==> src/rtl/mips_pkg.sv <==
// rtl/mips_pkg.sv - shared constants and fetch FSM encoding for the MIPS front end
package mips_pkg;

    localparam logic [31:0] NOP_IR_DEF   = 32'h0000_0000;
    localparam logic [31:0] RESET_PC_DEF = 32'h0000_0000;

    localparam logic [5:0] OP_SPECIAL = 6'h00;
    localparam logic [5:0] OP_J       = 6'h02;
    localparam logic [5:0] OP_BEQ     = 6'h04;
    localparam logic [5:0] FUNCT_JR   = 6'h08;

    typedef enum logic [1:0] {
        S_RST   = 2'd0,
        S_FETCH = 2'd1,
        S_FULL  = 2'd2
    } if_state_e;

endpackage

==> src/rtl/if_stage_if.sv <==
// rtl/if_stage_if.sv - instruction-memory request/ready port
interface if_stage_if;
    logic        IMREQ;
    logic [31:0] IMADDR;
    logic [31:0] IMRDATA;
    logic        IMRDY;

    modport master (output IMREQ, output IMADDR, input IMRDATA, input IMRDY);
    modport slave  (input IMREQ, input IMADDR, output IMRDATA, output IMRDY);
endinterface

==> src/rtl/br_target.sv <==
// rtl/br_target.sv - redirect target select for the instruction in ID (jr > j > branch)
module br_target (
    input  logic [25:0] IDIR,
    input  logic [31:0] IDPC4,
    input  logic [31:0] RSVAL,
    input  logic        JUMP,
    input  logic        JR,
    output logic [31:0] TARGET
);

    always_comb begin
        TARGET = IDPC4 + {{14{IDIR[15]}}, IDIR[15:0], 2'b00};
        if (JR) begin
            TARGET = RSVAL;
        end else if (JUMP) begin
            TARGET = {IDPC4[31:28], IDIR[25:0], 2'b00};
        end
    end

endmodule

==> src/rtl/if_stage.sv <==
// rtl/if_stage.sv - fetch stage: PC, IF/ID register, one-entry skid buffer and delayed redirect
module if_stage
    import mips_pkg::*;
#(
    parameter logic [31:0] RESET_PC = RESET_PC_DEF,
    parameter logic [31:0] NOP_IR   = NOP_IR_DEF
) (
    input  logic        CLK,
    input  logic        RSTN,
    input  logic        WPCIR,
    input  logic        BRANCH,
    input  logic        JUMP,
    input  logic        JR,
    input  logic [31:0] RSVAL,
    if_stage_if.master  imem,
    output logic [31:0] IDIR,
    output logic [31:0] IDPC4
);

    if_state_e   state_q, state_d;
    logic [31:0] pc_q, pc_d;
    logic [31:0] idir_q, idir_d;
    logic [31:0] idpc4_q, idpc4_d;
    logic [31:0] bufir_q, bufir_d;
    logic [31:0] bufpc4_q, bufpc4_d;
    logic        redir_vld_q, redir_vld_d;
    logic [31:0] redir_pc_q, redir_pc_d;

    logic [31:0] target;
    logic [31:0] pc_plus4;
    logic [31:0] next_pc;
    logic        imreq;
    logic        xfer;
    logic        redir;

    br_target u_br_target (
        .IDIR   (idir_q[25:0]),
        .IDPC4  (idpc4_q),
        .RSVAL  (RSVAL),
        .JUMP   (JUMP),
        .JR     (JR),
        .TARGET (target)
    );

    assign imreq    = (state_q == S_FETCH);
    assign xfer     = imreq && imem.IMRDY;
    assign redir    = BRANCH && !WPCIR;
    assign pc_plus4 = pc_q + 32'd4;

    assign imem.IMREQ  = imreq;
    assign imem.IMADDR = pc_q;
    assign IDIR        = idir_q;
    assign IDPC4       = idpc4_q;

    // A pending redirect outranks one arriving now; the latter is illegal anyway.
    always_comb begin
        next_pc = pc_plus4;
        if (redir_vld_q) begin
            next_pc = redir_pc_q;
        end else if (redir) begin
            next_pc = target;
        end
    end

    always_comb begin
        state_d     = state_q;
        pc_d        = pc_q;
        idir_d      = idir_q;
        idpc4_d     = idpc4_q;
        bufir_d     = bufir_q;
        bufpc4_d    = bufpc4_q;
        redir_vld_d = redir_vld_q;
        redir_pc_d  = redir_pc_q;

        case (state_q)
            S_RST:   state_d = S_FETCH;
            S_FETCH: if (xfer && WPCIR) state_d = S_FULL;
            S_FULL:  if (!WPCIR) state_d = S_FETCH;
            default: state_d = S_RST;
        endcase

        if (xfer) begin
            pc_d        = next_pc;
            redir_vld_d = 1'b0;
        end

        if (WPCIR) begin
            if (xfer) begin
                bufir_d  = imem.IMRDATA;
                bufpc4_d = pc_plus4;
            end
        end else if (state_q == S_FULL) begin
            idir_d  = bufir_q;
            idpc4_d = bufpc4_q;
        end else if (xfer) begin
            idir_d  = imem.IMRDATA;
            idpc4_d = pc_plus4;
        end else begin
            idir_d  = NOP_IR;
        end

        // Without a transfer the delay slot is either sitting in the buffer
        // (PC already past it) or still outstanding (hold target until fetched).
        if (redir && !xfer) begin
            if (state_q == S_FULL) begin
                pc_d = target;
            end else begin
                redir_vld_d = 1'b1;
                redir_pc_d  = target;
            end
        end
    end

    always_ff @(posedge CLK or negedge RSTN) begin
        if (!RSTN) begin
            state_q     <= S_RST;
            pc_q        <= RESET_PC;
            idir_q      <= NOP_IR;
            idpc4_q     <= RESET_PC;
            bufir_q     <= NOP_IR;
            bufpc4_q    <= RESET_PC;
            redir_vld_q <= 1'b0;
            redir_pc_q  <= RESET_PC;
        end else begin
            state_q     <= state_d;
            pc_q        <= pc_d;
            idir_q      <= idir_d;
            idpc4_q     <= idpc4_d;
            bufir_q     <= bufir_d;
            bufpc4_q    <= bufpc4_d;
            redir_vld_q <= redir_vld_d;
            redir_pc_q  <= redir_pc_d;
        end
    end

endmodule

==> src/flat_wrapper.sv <==
// flat-port wrapper written by rule: the top's interface ports become plain ports
module if_stage_flat import mips_pkg::*;
#(
    parameter logic [31:0] RESET_PC = RESET_PC_DEF,
    parameter logic [31:0] NOP_IR   = NOP_IR_DEF
)
  (CLK, RSTN, WPCIR, BRANCH, JUMP, JR, RSVAL, IDIR, IDPC4, imem_IMREQ, imem_IMADDR, imem_IMRDATA, imem_IMRDY);
  if_stage_if imem_i ();
  input  logic CLK;
  input  logic RSTN;
  input  logic WPCIR;
  input  logic BRANCH;
  input  logic JUMP;
  input  logic JR;
  input  logic [31:0] RSVAL;
  output logic [31:0] IDIR;
  output logic [31:0] IDPC4;
  output wire logic [$bits(imem_i.IMREQ)-1:0] imem_IMREQ;
  output wire logic [$bits(imem_i.IMADDR)-1:0] imem_IMADDR;
  input wire logic [$bits(imem_i.IMRDATA)-1:0] imem_IMRDATA;
  input wire logic [$bits(imem_i.IMRDY)-1:0] imem_IMRDY;
  assign imem_IMREQ = imem_i.IMREQ;
  assign imem_IMADDR = imem_i.IMADDR;
  assign imem_i.IMRDATA = imem_IMRDATA;
  assign imem_i.IMRDY = imem_IMRDY;
  if_stage #(.RESET_PC(RESET_PC), .NOP_IR(NOP_IR)) u_core (.CLK(CLK), .RSTN(RSTN), .WPCIR(WPCIR), .BRANCH(BRANCH), .JUMP(JUMP), .JR(JR), .RSVAL(RSVAL), .imem(imem_i), .IDIR(IDIR), .IDPC4(IDPC4));
endmodule
==> config.mk <==
export PLATFORM = ihp-sg13g2
export DESIGN_NAME = if_stage_flat
export DESIGN_NICKNAME = d
export VERILOG_FILES = /design/src/rtl/mips_pkg.sv /design/src/rtl/if_stage_if.sv /design/src/rtl/br_target.sv /design/src/rtl/if_stage.sv /design/src/flat_wrapper.sv
export SDC_FILE = /design/constraint.sdc
export NUM_CORES = 1
export LEC_CHECK = 0
export BUFFER_PORTS_ARGS = -buffer_cell sg13g2_buf_2
export CAP_MARGIN = 20
export CORE_MARGIN = 18
export CORE_UTILIZATION = 45
export CTS_BUF_LIST = sg13g2_buf_4
export CTS_CLUSTER_SIZE = 4
export DETAILED_ROUTE_END_ITERATION = 7
export GPL_TIMING_DRIVEN = 0
export HOLD_SLACK_MARGIN = 0.02
export PLACE_DENSITY_LB_ADDON = 0.1
export SKIP_CTS_REPAIR_TIMING = 1
export SYNTH_ARGS = -nofsm -noshare
export SYNTH_HDL_FRONTEND = slang
export SYNTH_SLANG_ARGS = --single-unit
==> constraint.sdc <==
create_clock -name CLK -period 1.8 [get_ports CLK]
set_clock_uncertainty 0.15 [all_clocks]
set_input_delay 0.09 -clock CLK [delete_from_list [all_inputs] [get_ports CLK]]
set_output_delay 0.09 -clock CLK [all_outputs]
set_load 0.02 [all_outputs]
**Yosys cells after proc, flatten, opt, wreduce, memory -nomap -nowiden**

Cells that the tools add are included.
Widths: inputs -> output; s select.

- Add/sub/neg operators: 2
- Reductions and logical operators: 12
- Muxes and demuxes: 17
- Equal/unequal tests: 4
- Bitwise logic cells: 2

Operators by type and width:

| kind | number |
|---|---|
| $mux 32 | 11 |
| $add 32x3->32 const B | 1 |
| $add 32x32->32 | 1 |
| $reduce_and 2->1 | 4 |
| $pmux 2 s3 | 1 |
| $logic_and 1x1->1 | 4 |
| $mux 2 | 2 |
| $ne 2x2->1 const B | 2 |
| $mux 1 | 3 |
| $eq 2x1->1 const B | 1 |
| $eq 2x2->1 const B | 1 |
| $logic_not 1->1 | 2 |
| $logic_not 2->1 | 1 |
| $not 1->1 | 2 |
| $reduce_bool 2->1 | 1 |

- Flip-flop bits (word level): 195
- Logic and storage cells: 45
- Output and inout port bits: 97

**Logic depth before layout (Yosys ltp)**

Gate-level depths: netlist (run 1).

- Depth in word-level cells: 8
- Depth in mapped cells: 12

**Hierarchy**

A second synthesis (run 1) with hierarchy kept.

- Cells, all modules: 1,237
- Area, all modules: 20,101.0 um^2

Modules (own cells, without submodules):

| module | sequential area each (um^2) | cells each | area an instance (um^2) | instances |
|---|---|---|---|---|
| if_stage | 9,552.8 | 907 | 16,837.6 | 1 |
| br_target | 0.0 | 330 | 3,263.5 | 1 |

**Worst setup path before layout (run 1)**

Ideal clock, no wire load.

- Kind: register to register
- From: register u_core.idir_q[3] (netlist: u_core.IDIR[3])
- To: register u_core.redir_pc_q[25]
- Slack: -0.146 ns
- Arrival time: 1.657 ns
- Period minus slack after synthesis: 1.946 ns
- Stages on the path, launching flop included: 13
- Cells stage by stage: dfrbpq_1 > buf_8 > nor2_1 > or4_1 > buf_4 > a221oi_1 > o21ai_1 > buf_4 > a21oi_2 > nor2_1 > mux2_1 > mux2_1 > a221oi_1

- Word-level cells in the longest chain between the ends: 3

Ends and longest elaborated chain:

| element | RTL line | source |
|---|---|---|
| start: declaration | if_stage.sv:22 | `logic [31:0] idir_q, idir_d;` |
| start signal: assignment | if_stage.sv:127 | `idir_q <= idir_d;` |
| $add 32x32->32 | br_target.sv:12 | `TARGET = IDPC4 + {{14{IDIR[15]}}, IDIR[15:0], 2'b00};` |
| $mux 32 | br_target.sv:15 | `end else if (JUMP) begin` |
| $mux 32 | br_target.sv:13 | `if (JR) begin` |
| end signal: assignment | if_stage.sv:132 | `redir_pc_q <= redir_pc_d;` |
| end: declaration | if_stage.sv:27 | `logic [31:0] redir_pc_q, redir_pc_d;` |

Every way passes these cells.
A chain may end at the register's enable or synchronous reset.

**Worst setup path after layout (run 1)**

- From: register u_core.idpc4_q[10] (netlist: u_core.IDPC4[10])
- To: register u_core.pc_q[24] (netlist: u_core.imem.IMADDR[24])

- Word-level cells in the longest chain between the ends: 8

Ends and longest elaborated chain:

| element | RTL line | source |
|---|---|---|
| start: declaration | if_stage.sv:23 | `logic [31:0] idpc4_q, idpc4_d;` |
| start signal: assignment | if_stage.sv:128 | `idpc4_q <= idpc4_d;` |
| $add 32x32->32 (*) | br_target.sv:12 |  |
| $mux 32 (*) | br_target.sv:15 |  |
| $mux 32 (*) | br_target.sv:13 |  |
| $mux 32 | if_stage.sv:60 | `end else if (redir) begin` |
| $mux 32 | if_stage.sv:58 | `if (redir_vld_q) begin` |
| $mux 32 | if_stage.sv:82 | `if (xfer) begin` |
| $mux 32 | if_stage.sv:105 | `if (state_q == S_FULL) begin` |
| $mux 32 (*) | if_stage.sv:104 | `if (redir && !xfer) begin` |
| via u_core.pc_d[24] | if_stage.sv:21 | `logic [31:0] pc_q, pc_d;` |
| end signal: assignment | if_stage.sv:126 | `pc_q <= pc_d;` |
| end: declaration | if_stage.sv:21 |  |

The timed path passes the listed nets; every way through them passes the cells marked *.

==> impl_metrics.yaml, run 1 <==
run_status:
  outcome: "finished, violations left"
  violations: "max-fanout violations, negative setup slack"
worst_setup_path:
  end_kind: "flop"
  critPathLaunchType: "flop"
  timing.rr.start: "u_core.IDPC4[10]"
  crit_type: "flop to flop"
  crit_fanout: 8
  crit_arrival_ps: 2300
  rrSetupSlack_ps: -370
  r2r-end: "u_core.imem.IMADDR[24]"
  required_ps: 1930
  worstRegToRegCells: 15
drt:
  drtAntennaViolNets: 0
  dr.pass1.iters: 5
  via_per_inst: 6.81
  wirelength_mm: 73.3
  drc: 0
  wl_per_cell_um: 36.4
  vias: 13712
  initialDrtViolationCount: 1240
cts:
  cts-root-buf: "buf_4"
  h-tree-depth: 5
  clkLatencyLatePin_ps: 420
  cts-buffers-inserted: 49
  cts.path.max_buffers: 3
  clkTransAtPathRegs_ps: 50
  cts.sinks: 195
  cts_tree: "built"
floorplanning:
  die_area_mm2: 0.0659
  die_y_um: 257
  ioPinCount: 168
  nWellTaps: 0
  num_rows: 58
  design.core.area_mm2: 0.0483
  fp.dieW_um: 257
  initial_utilization_pct: 45.4
sta:
  fmax_mhz: 461
  worst_slew_pin_slew_ps: 459
  layout_min_cycle_time_ps: 2170
  rsz0062_at_grt: "true"
  period_share_pct: 120
  worst_slack_ps: -368
  drv_fanout: 1
  hold_violations: 0
  finalMaxSlewViolations: 0
  finalSetupViolCount: 70
  holdWs_ps: 9.32
  finalSetupTns_ps: -13610
  maxSlewHeadroom_pct: 81.7
global_route:
  antenna_found_initial: 0
  track_usage_pct: 13.9
  overflow: 0
  grt_start_max_net_pins: 17
  grt_pass1_wl_mm: 101
  grt_pass1_vias: 12389
power:
  clkPwrFrac_pct: 12.3
  p_leak_nw: 1430
  p_seq_share_pct: 49.9
  power.internal_mw: 11.8
  switching_share_pct: 33.4
  powerDensity_mw_per_mm2: 634
  p_comb_share_pct: 37.8
  p_total_mw: 17.7
  netSwitchingPower_mw: 5.90
  irDropWorstVdd_uv: 11300
synthesis:
  synth_area_leaders: "dfrbpq_1, o21ai_1, a21oi_1, nand2_1, mux2_1"
  yosys.area.top_type: "dfrbpq_1"
  syn_avg_cell_area_um2: 15.0
  ys_seq_area_share_pct: 43.6
  synth_area_mm2: 0.0219
  synth_cell_types: 37
  syn_inst: 1459
  syn_nets: 1530
  yosys_warnings: 1
  synth-seq-cells: 195
  yosysTopAreaCellShare_pct: 43.6
job:
  max_cap_viol_count: 0
placement:
  place_worst_setup_slack_ps: -774
  portBuffers: 164
  place_area_mm2: 0.0244
  dpl.cell_count: 1752
  dp.final_hpwl_mm: 57.0
  routabilityCongestion: 0.530
cells_and_area:
  fin_util_pct: 57.8
  layout_commonest_cell: "buf_1"
  antenna_cells: 0
  post-route-cell-area_mm2: 0.0279
  drive_above_1_share_pct: 21.3
  mostFrequentLayoutCells: "buf_1, buf_2, dfrbpq_1"
  fin_nets: 2077
  stdcell_count: 2014
  area_delta_synth_final_pct: 27.3
hold_path:
  hold_path.class: "input port to flop"
  holdPathEnd: "u_core.IDPC4[27]"
  timing.hold.worst.start: "WPCIR"
  hold_depth: 5
layer usage:
metal   vias up  global-route usage (%)  routed length [µm]
Metal2     6546                    32.4               32900
Metal3      777                    22.9               33100
Metal5        -                       0                 358
Metal4       37                    1.40                6950
Metal1     6352                       -                   -
cell type report:
type,count,area (µm²)
Clock buffer,49,711
Fill cell,2729,20400
Buffer,136,1210
Inverter,41,225
Multi-Input combinational cell,1070,11100
Clock inverter,10,54.4
Timing Repair Buffer,513,5040
Sequential cell,195,9590
power groups by stage:
stage                     logic (mW)  registers, mW  clock network (mW)
after global placement          5.69           8.78                   0
final                           6.69           8.83                2.17
after CTS                       5.99           8.69                2.17
after detailed placement        5.95           8.77                   0
after global routing            7.21           8.95                2.36
after floorplan                 3.41           8.94                   0
registers in the layout, indices dropped and copies added, names as in the netlist:
signal	flops
u_core.IDIR	32
u_core.IDPC4	32
u_core.bufir_q	32
u_core.bufpc4_q	32
u_core.imem.IMADDR	32
u_core.redir_pc_q	32
u_core.redir_vld_q	1
u_core.state_q	2
cells in the mapped netlist, drive strengths merged:
master,number
nand3b,10
a221oi,36
nor4,14
or3,7
a21oi,133
a22oi,64
dfrbpq,195
dlygate4sd1,1
xor2,28
nand4,23
or2,19
inv,41
xnor2,31
and4,5
and3,8
nor3,33
a21o,27
nand2,149
mux2,57
o21ai,153
nand2b,29
buf,152
and2,27
nor2b,15
or4,12
nor2,141
nand3,49
cell families (layout without fill, tap and decap cells):
family / after synthesis / after routing / share of synthesized area (%)
flip-flops: 195 / 195 / 43.6
AO/OA/AOI/OAI: 413 / 413 / 19.0
AND/OR/NAND/NOR: 541 / 541 / 21.4
buffers and inverters: 194 / 749 / 7.32
multiplexers: 57 / 57 / 4.72
XOR/XNOR: 59 / 59 / 3.91
worst max-delay path by stage:
stage	to	from	slack, ps
after global routing	u_core.redir_pc_q[24]	u_core.IDPC4[10]	-480
final	u_core.imem.IMADDR[24]	u_core.IDPC4[10]	-370
after detailed placement	u_core.imem.IMADDR[22]	u_core.IDPC4[12]	-770
after CTS	u_core.imem.IMADDR[22]	u_core.IDPC4[12]	-800
after floorplan	u_core.redir_pc_q[25]	u_core.IDIR[3]	-90
after global placement	u_core.redir_pc_q[7]	RSTN	-1180
critical path, cell delays in order, from the launching register on:
cell and delay [ps]:
dfrbpq_2 190, buf_2 100, buf_8 90, xnor2_1 130, nor4_2 200, and2_1 130
nand3b_1 90, nand4_1 90, buf_4 130, buf_16 80, buf_1 90, nand4_1 140
mux2_1 170, nand3_1 80, buf_4 110, o21ai_1 80
No activity file was read; power rests on OpenSTA's default activity.
==> run 2, diff against run 1 <==
--- a/config.mk
+++ b/config.mk
@@ -5,7 +5,8 @@
 export SDC_FILE = /design/constraint.sdc
 export NUM_CORES = 1
 export LEC_CHECK = 0
-export BUFFER_PORTS_ARGS = -buffer_cell sg13g2_buf_2
+export ABC_CLOCK_PERIOD_IN_PS = 1800
+export BUFFER_PORTS_ARGS = -buffer_cell sg13g2_buf_4
 export CAP_MARGIN = 20
 export CORE_MARGIN = 18
 export CORE_UTILIZATION = 45
==> impl_metrics.yaml, run 2 (synthesis gave the netlist of run 1 again) <==
run_status:
  outcome: "finished, violations left"
  violations: "max-fanout violations, negative setup slack"
cts:
  h-tree-depth: 5
  cts-buffers-inserted: 49
  clkLatencyLatePin_ps: 410
  cts_tree: "built"
  cts-root-buf: "buf_4"
  cts.sinks: 195
  clkTransAtPathRegs_ps: 50
  cts.path.max_buffers: 3
cells_and_area:
  antenna_cells: 0
  regArea_mm2: 0.00961
  multi_input_area_mm2: 0.0111
  area_delta_synth_final_pct: 30.7
  post-route-cell-area_mm2: 0.0286
  fin_util_pct: 59.3
  layout_commonest_cell: "buf_1"
  drive_above_1_share_pct: 22.0
  stdcell_count: 1986
  mostFrequentLayoutCells: "buf_1, buf_4, dfrbpq_1"
  nFillCells: 2627
  fin_nets: 2053
placement:
  dp.final_hpwl_mm: 56.8
  place_area_mm2: 0.0253
  dpl.cell_count: 1753
  routabilityCongestion: 0.530
  portBuffers: 164
sta:
  worst_slew_pin_slew_ps: 492
  worst_slack_ps: -391
  maxSlewHeadroom_pct: 80.4
  hold_violations: 0
  fmax_mhz: 456
  finalMaxSlewViolations: 0
  finalSetupViolCount: 65
  period_share_pct: 122
  drv_fanout: 1
  layout_min_cycle_time_ps: 2190
  rsz0062_at_grt: "true"
  holdWs_ps: 69.9
worst_setup_path:
  crit_type: "flop to flop"
  crit_slowest_cell: "dfrbpq_2"
  required_ps: 1940
  crit_family: "compound AO/OA/AOI/OAI gates"
  max_stage_delay_ps: 230
  crit_fanout: 7
  cp_cell_sequence: "a21o_1 -> a21o_1 -> a221oi_1 -> buf_2 -> nand3b_1 -> nand4_1 -> buf_4 -> buf_16 -> mux2_1 -> xnor2_1 -> a221oi_1 -> buf_2 -> a21o_1"
  end_kind: "flop"
  crit_top_cell: "a21o_1"
  crit_arrival_ps: 2330
  critPathLaunchType: "flop"
  cp_num_cells: 13
  path_buf_inv: 4
  worstRegToRegCells: 13
power:
  p_leak_nw: 1420
  powerDensity_mw_per_mm2: 629
  irDropWorstVdd_uv: 13500
global_route:
  grt_pass1_vias: 12405
  grt_start_max_net_pins: 17
  overflow: 0
  track_usage_pct: 13.8
  antenna_found_initial: 0
  grt_pass1_wl_mm: 99.5
drt:
  drc: 0
  highest_layer: "Metal5"
  initialDrtViolationCount: 1171
  drt-metal2-wl_mm: 32.5
  dr.pass1.iters: 5
  wirelength_mm: 72.2
  wl_metal4_mm: 6.76
  wl_metal3_mm: 32.6
  via_per_inst: 6.83
  wl_per_cell_um: 36.4
  vias: 13571
  drtAntennaViolNets: 0
floorplanning:
  nWellTaps: 0
  num_rows: 58
  die_area_mm2: 0.0659
  initial_utilization_pct: 45.4
  fp.dieW_um: 257
  design.core.area_mm2: 0.0483
  die_y_um: 257
  ioPinCount: 168
hold_path:
  hold_path.class: "input port to flop"
  hold_depth: 5
job:
  max_cap_viol_count: 0
run 2: cell count changes in the layout (fill, tap and decap cells not counted), sizes merged:
cell,previous run,this run
buf,631,607
inv,51,47
run 2: worst paths after layout:
check                                          to  slack (ps)         startpoint
min in group asynchronous        u_core.IDPC4[20]         110               RSTN
max reg2reg                u_core.imem.IMADDR[26]        -390    u_core.IDPC4[4]
max                        u_core.imem.IMADDR[26]        -390    u_core.IDPC4[4]
max in group asynchronous    u_core.redir_pc_q[3]         620               RSTN
min                               u_core.IDIR[26]          70              WPCIR
min reg2reg                     u_core.state_q[0]         140  u_core.state_q[0]
run 2: through the flow:
stage / setup WS, ps / TNS [ps] / total power [mW]
floorplan: -86.4 / -706 / 12.3
global placement: -574 / -31450 / 14.8
finish: -391 / -12870 / 18.0
CTS: -810 / -65240 / 17.2
detailed placement: -787 / -62460 / 15.1
global route: -467 / -19020 / 18.8
run 2: tightest hold or removal path: cells and delay by family:
family	cells	cell delay, ps
AOI/OAI and AO/OA	1	40
and+or+nand+nor	1	50
buffers and inverters	3	410
run 2: cell type report:
cell class | count | share of cell area, %
buffer | 128 | 4.01
clock inverter | 6 | 0.114
timing repair buffer | 497 | 20.4
inverter | 41 | 0.779
sequential | 195 | 33.6
multi-input combinational | 1070 | 38.6
clock buffer | 49 | 2.48
run 2: power by group:
part           switching [mW]  internal (mW)
sequential              0.996           7.97
combinational            3.76           3.13
clock                    1.13           1.01
total                    5.89           12.1
run 2: per-layer routing:
layer,vias up,GRT usage [%]
Metal1,6293,-
Metal2,6449,32.6
Metal3,795,22.6
Metal4,34,0.955
Metal5,-,0
==> run 3, diff against run 2 <==
--- a/config.mk
+++ b/config.mk
@@ -8,6 +8,7 @@
 export ABC_CLOCK_PERIOD_IN_PS = 1800
 export BUFFER_PORTS_ARGS = -buffer_cell sg13g2_buf_4
 export CAP_MARGIN = 20
+export CORE_ASPECT_RATIO = 1.4
 export CORE_MARGIN = 18
 export CORE_UTILIZATION = 45
 export CTS_BUF_LIST = sg13g2_buf_4
@@ -16,7 +17,9 @@
 export GPL_TIMING_DRIVEN = 0
 export HOLD_SLACK_MARGIN = 0.02
 export PLACE_DENSITY_LB_ADDON = 0.1
+export SETUP_SLACK_MARGIN = 0.05
 export SKIP_CTS_REPAIR_TIMING = 1
+export SLEW_MARGIN = 30
 export SYNTH_ARGS = -nofsm -noshare
 export SYNTH_HDL_FRONTEND = slang
 export SYNTH_SLANG_ARGS = --single-unit
==> impl_metrics.yaml, run 3 (synthesis gave the netlist of run 1 again) <==
run_status:
  outcome: "finished, violations left"
  violations: "max-fanout violations, negative setup slack"
placement:
  place_area_mm2: 0.0254
  place_worst_setup_slack_ps: -790
  routabilityCongestion: 0.535
  portBuffers: 164
  dp.final_hpwl_mm: 58.3
drt:
  vias: 13733
  via_per_inst: 6.91
  wl_per_cell_um: 37.1
  wirelength_mm: 73.7
  drtAntennaViolNets: 0
  initialDrtViolationCount: 1366
  drc: 0
  dr.pass1.iters: 7
sta:
  drv_fanout: 1
  holdWs_ps: 94.3
  rsz0062_at_grt: "true"
  finalMaxSlewViolations: 0
  layout_min_cycle_time_ps: 2240
  maxSlewHeadroom_pct: 80.8
  period_share_pct: 124
  worst_slack_ps: -439
  worst_slew_pin_slew_ps: 480
  finalSetupViolCount: 69
  fmax_mhz: 447
  hold_violations: 0
power:
  p_comb_share_pct: 39.2
  netSwitchingPower_mw: 5.83
  p_leak_nw: 1380
  power.internal_mw: 12.1
  powerDensity_mw_per_mm2: 625
  clkPwrFrac_pct: 11.9
  switching_share_pct: 32.4
  p_seq_share_pct: 49.0
  irDropWorstVdd_uv: 12400
  p_total_mw: 18.0
cts:
  cts.path.max_buffers: 3
  cts_tree: "built"
  cts-root-buf: "buf_4"
  cts-buffers-inserted: 49
  h-tree-depth: 5
  cts.sinks: 195
  clkLatencyLatePin_ps: 420
  clkTransAtPathRegs_ps: 50
floorplanning:
  nWellTaps: 0
  design.core.area_mm2: 0.0477
  fp.dieW_um: 222
  die_y_um: 297
  die_area_mm2: 0.0661
  num_rows: 68
  ioPinCount: 168
  initial_utilization_pct: 45.9
cells_and_area:
  layout_commonest_cell: "buf_1"
  multi_input_area_mm2: 0.0111
  antenna_cells: 0
  mostFrequentLayoutCells: "buf_1, buf_4, dfrbpq_1"
  regArea_mm2: 0.00959
  drive_above_1_share_pct: 22.9
  nFillCells: 2594
  fin_util_pct: 60.3
  area_delta_synth_final_pct: 31.3
  post-route-cell-area_mm2: 0.0288
  fin_nets: 2054
worst_setup_path:
  crit_fanout: 6
  critPathLaunchType: "flop"
  worstRegToRegCells: 14
  required_ps: 1960
  crit_arrival_ps: 2400
  end_kind: "flop"
  crit_type: "flop to flop"
global_route:
  grt_start_max_net_pins: 17
  grt_pass1_vias: 12463
  antenna_found_initial: 0
  grt_pass1_wl_mm: 101
  track_usage_pct: 14.0
  overflow: 0
job:
  max_cap_viol_count: 0
hold_path:
  hold_path.class: "input port to flop"
  hold_depth: 3
-- run 3: changes by cell type in the layout (fill, tap and decap cells not counted), sizes merged --
| cell | change |
|---|---|
| dlygate4sd3 | +1 |
| inv | +1 |
-- run 3: final timing paths --
path | start | end | slack [ps]
setup reg to reg | u_core.IDIR[2] | u_core.redir_pc_q[31] | -440
setup / recovery | u_core.IDIR[2] | u_core.redir_pc_q[31] | -440
max in group asynchronous | RSTN | u_core.IDIR[4] | 440
hold / removal | imem_IMRDATA[9] | u_core.bufir_q[9] | 90
min in group asynchronous | RSTN | u_core.imem.IMADDR[16] | 130
hold reg to reg | u_core.redir_pc_q[6] | u_core.redir_pc_q[6] | 140
-- run 3: cell type report --
class | count | share of cell area, %
Timing Repair Buffer | 477 | 19.7
Clock buffer | 49 | 2.47
Multi-Input combinational cell | 1070 | 38.6
Buffer | 149 | 4.96
Clock inverter | 7 | 0.132
Sequential cell | 195 | 33.3
Inverter | 41 | 0.776
-- run 3: through the flow --
| stage | instances | TNS (ps) |
|---|---|---|
| after floorplan | 1459 | -705 |
| after detailed placement | 1753 | -74900 |
| final | 1988 | -15320 |
| after CTS | 1809 | -75520 |
| after global routing | 1988 | -21420 |
| after global placement | 1623 | -34700 |
-- run 3: worst max-delay path: stages, from the launching register on --
cell and delay, ps:
dfrbpq_2 200, buf_8 70, buf_2 70, nor2_2 40
or4_1 180, buf_4 90, a221oi_1 200, o21ai_1 150
buf_4 130, a21o_1 140, a221oi_1 250, xor2_1 170
o21ai_1 80, buf_2 100, mux2_1 110
-- run 3: power by group through the flow --
stage	clock, mW	sequential, mW	combinational [mW]
after floorplan	0	8.95	3.43
after global placement	0	8.82	5.96
after detailed placement	0	8.83	6.26
after CTS	2.12	8.77	6.29
after global routing	2.30	8.93	7.58
final	2.13	8.80	7.04
-- run 3: layer usage --
layer   share of wire, %  GRT usage, %  routed length [µm]  vias up
Metal1                 -             -                   -     6306
Metal2                46          34.2               34300     6472
Metal3                41          20.9               30000      938
Metal4                13          2.40                9390       17
Metal5              0.15             0                 114        -
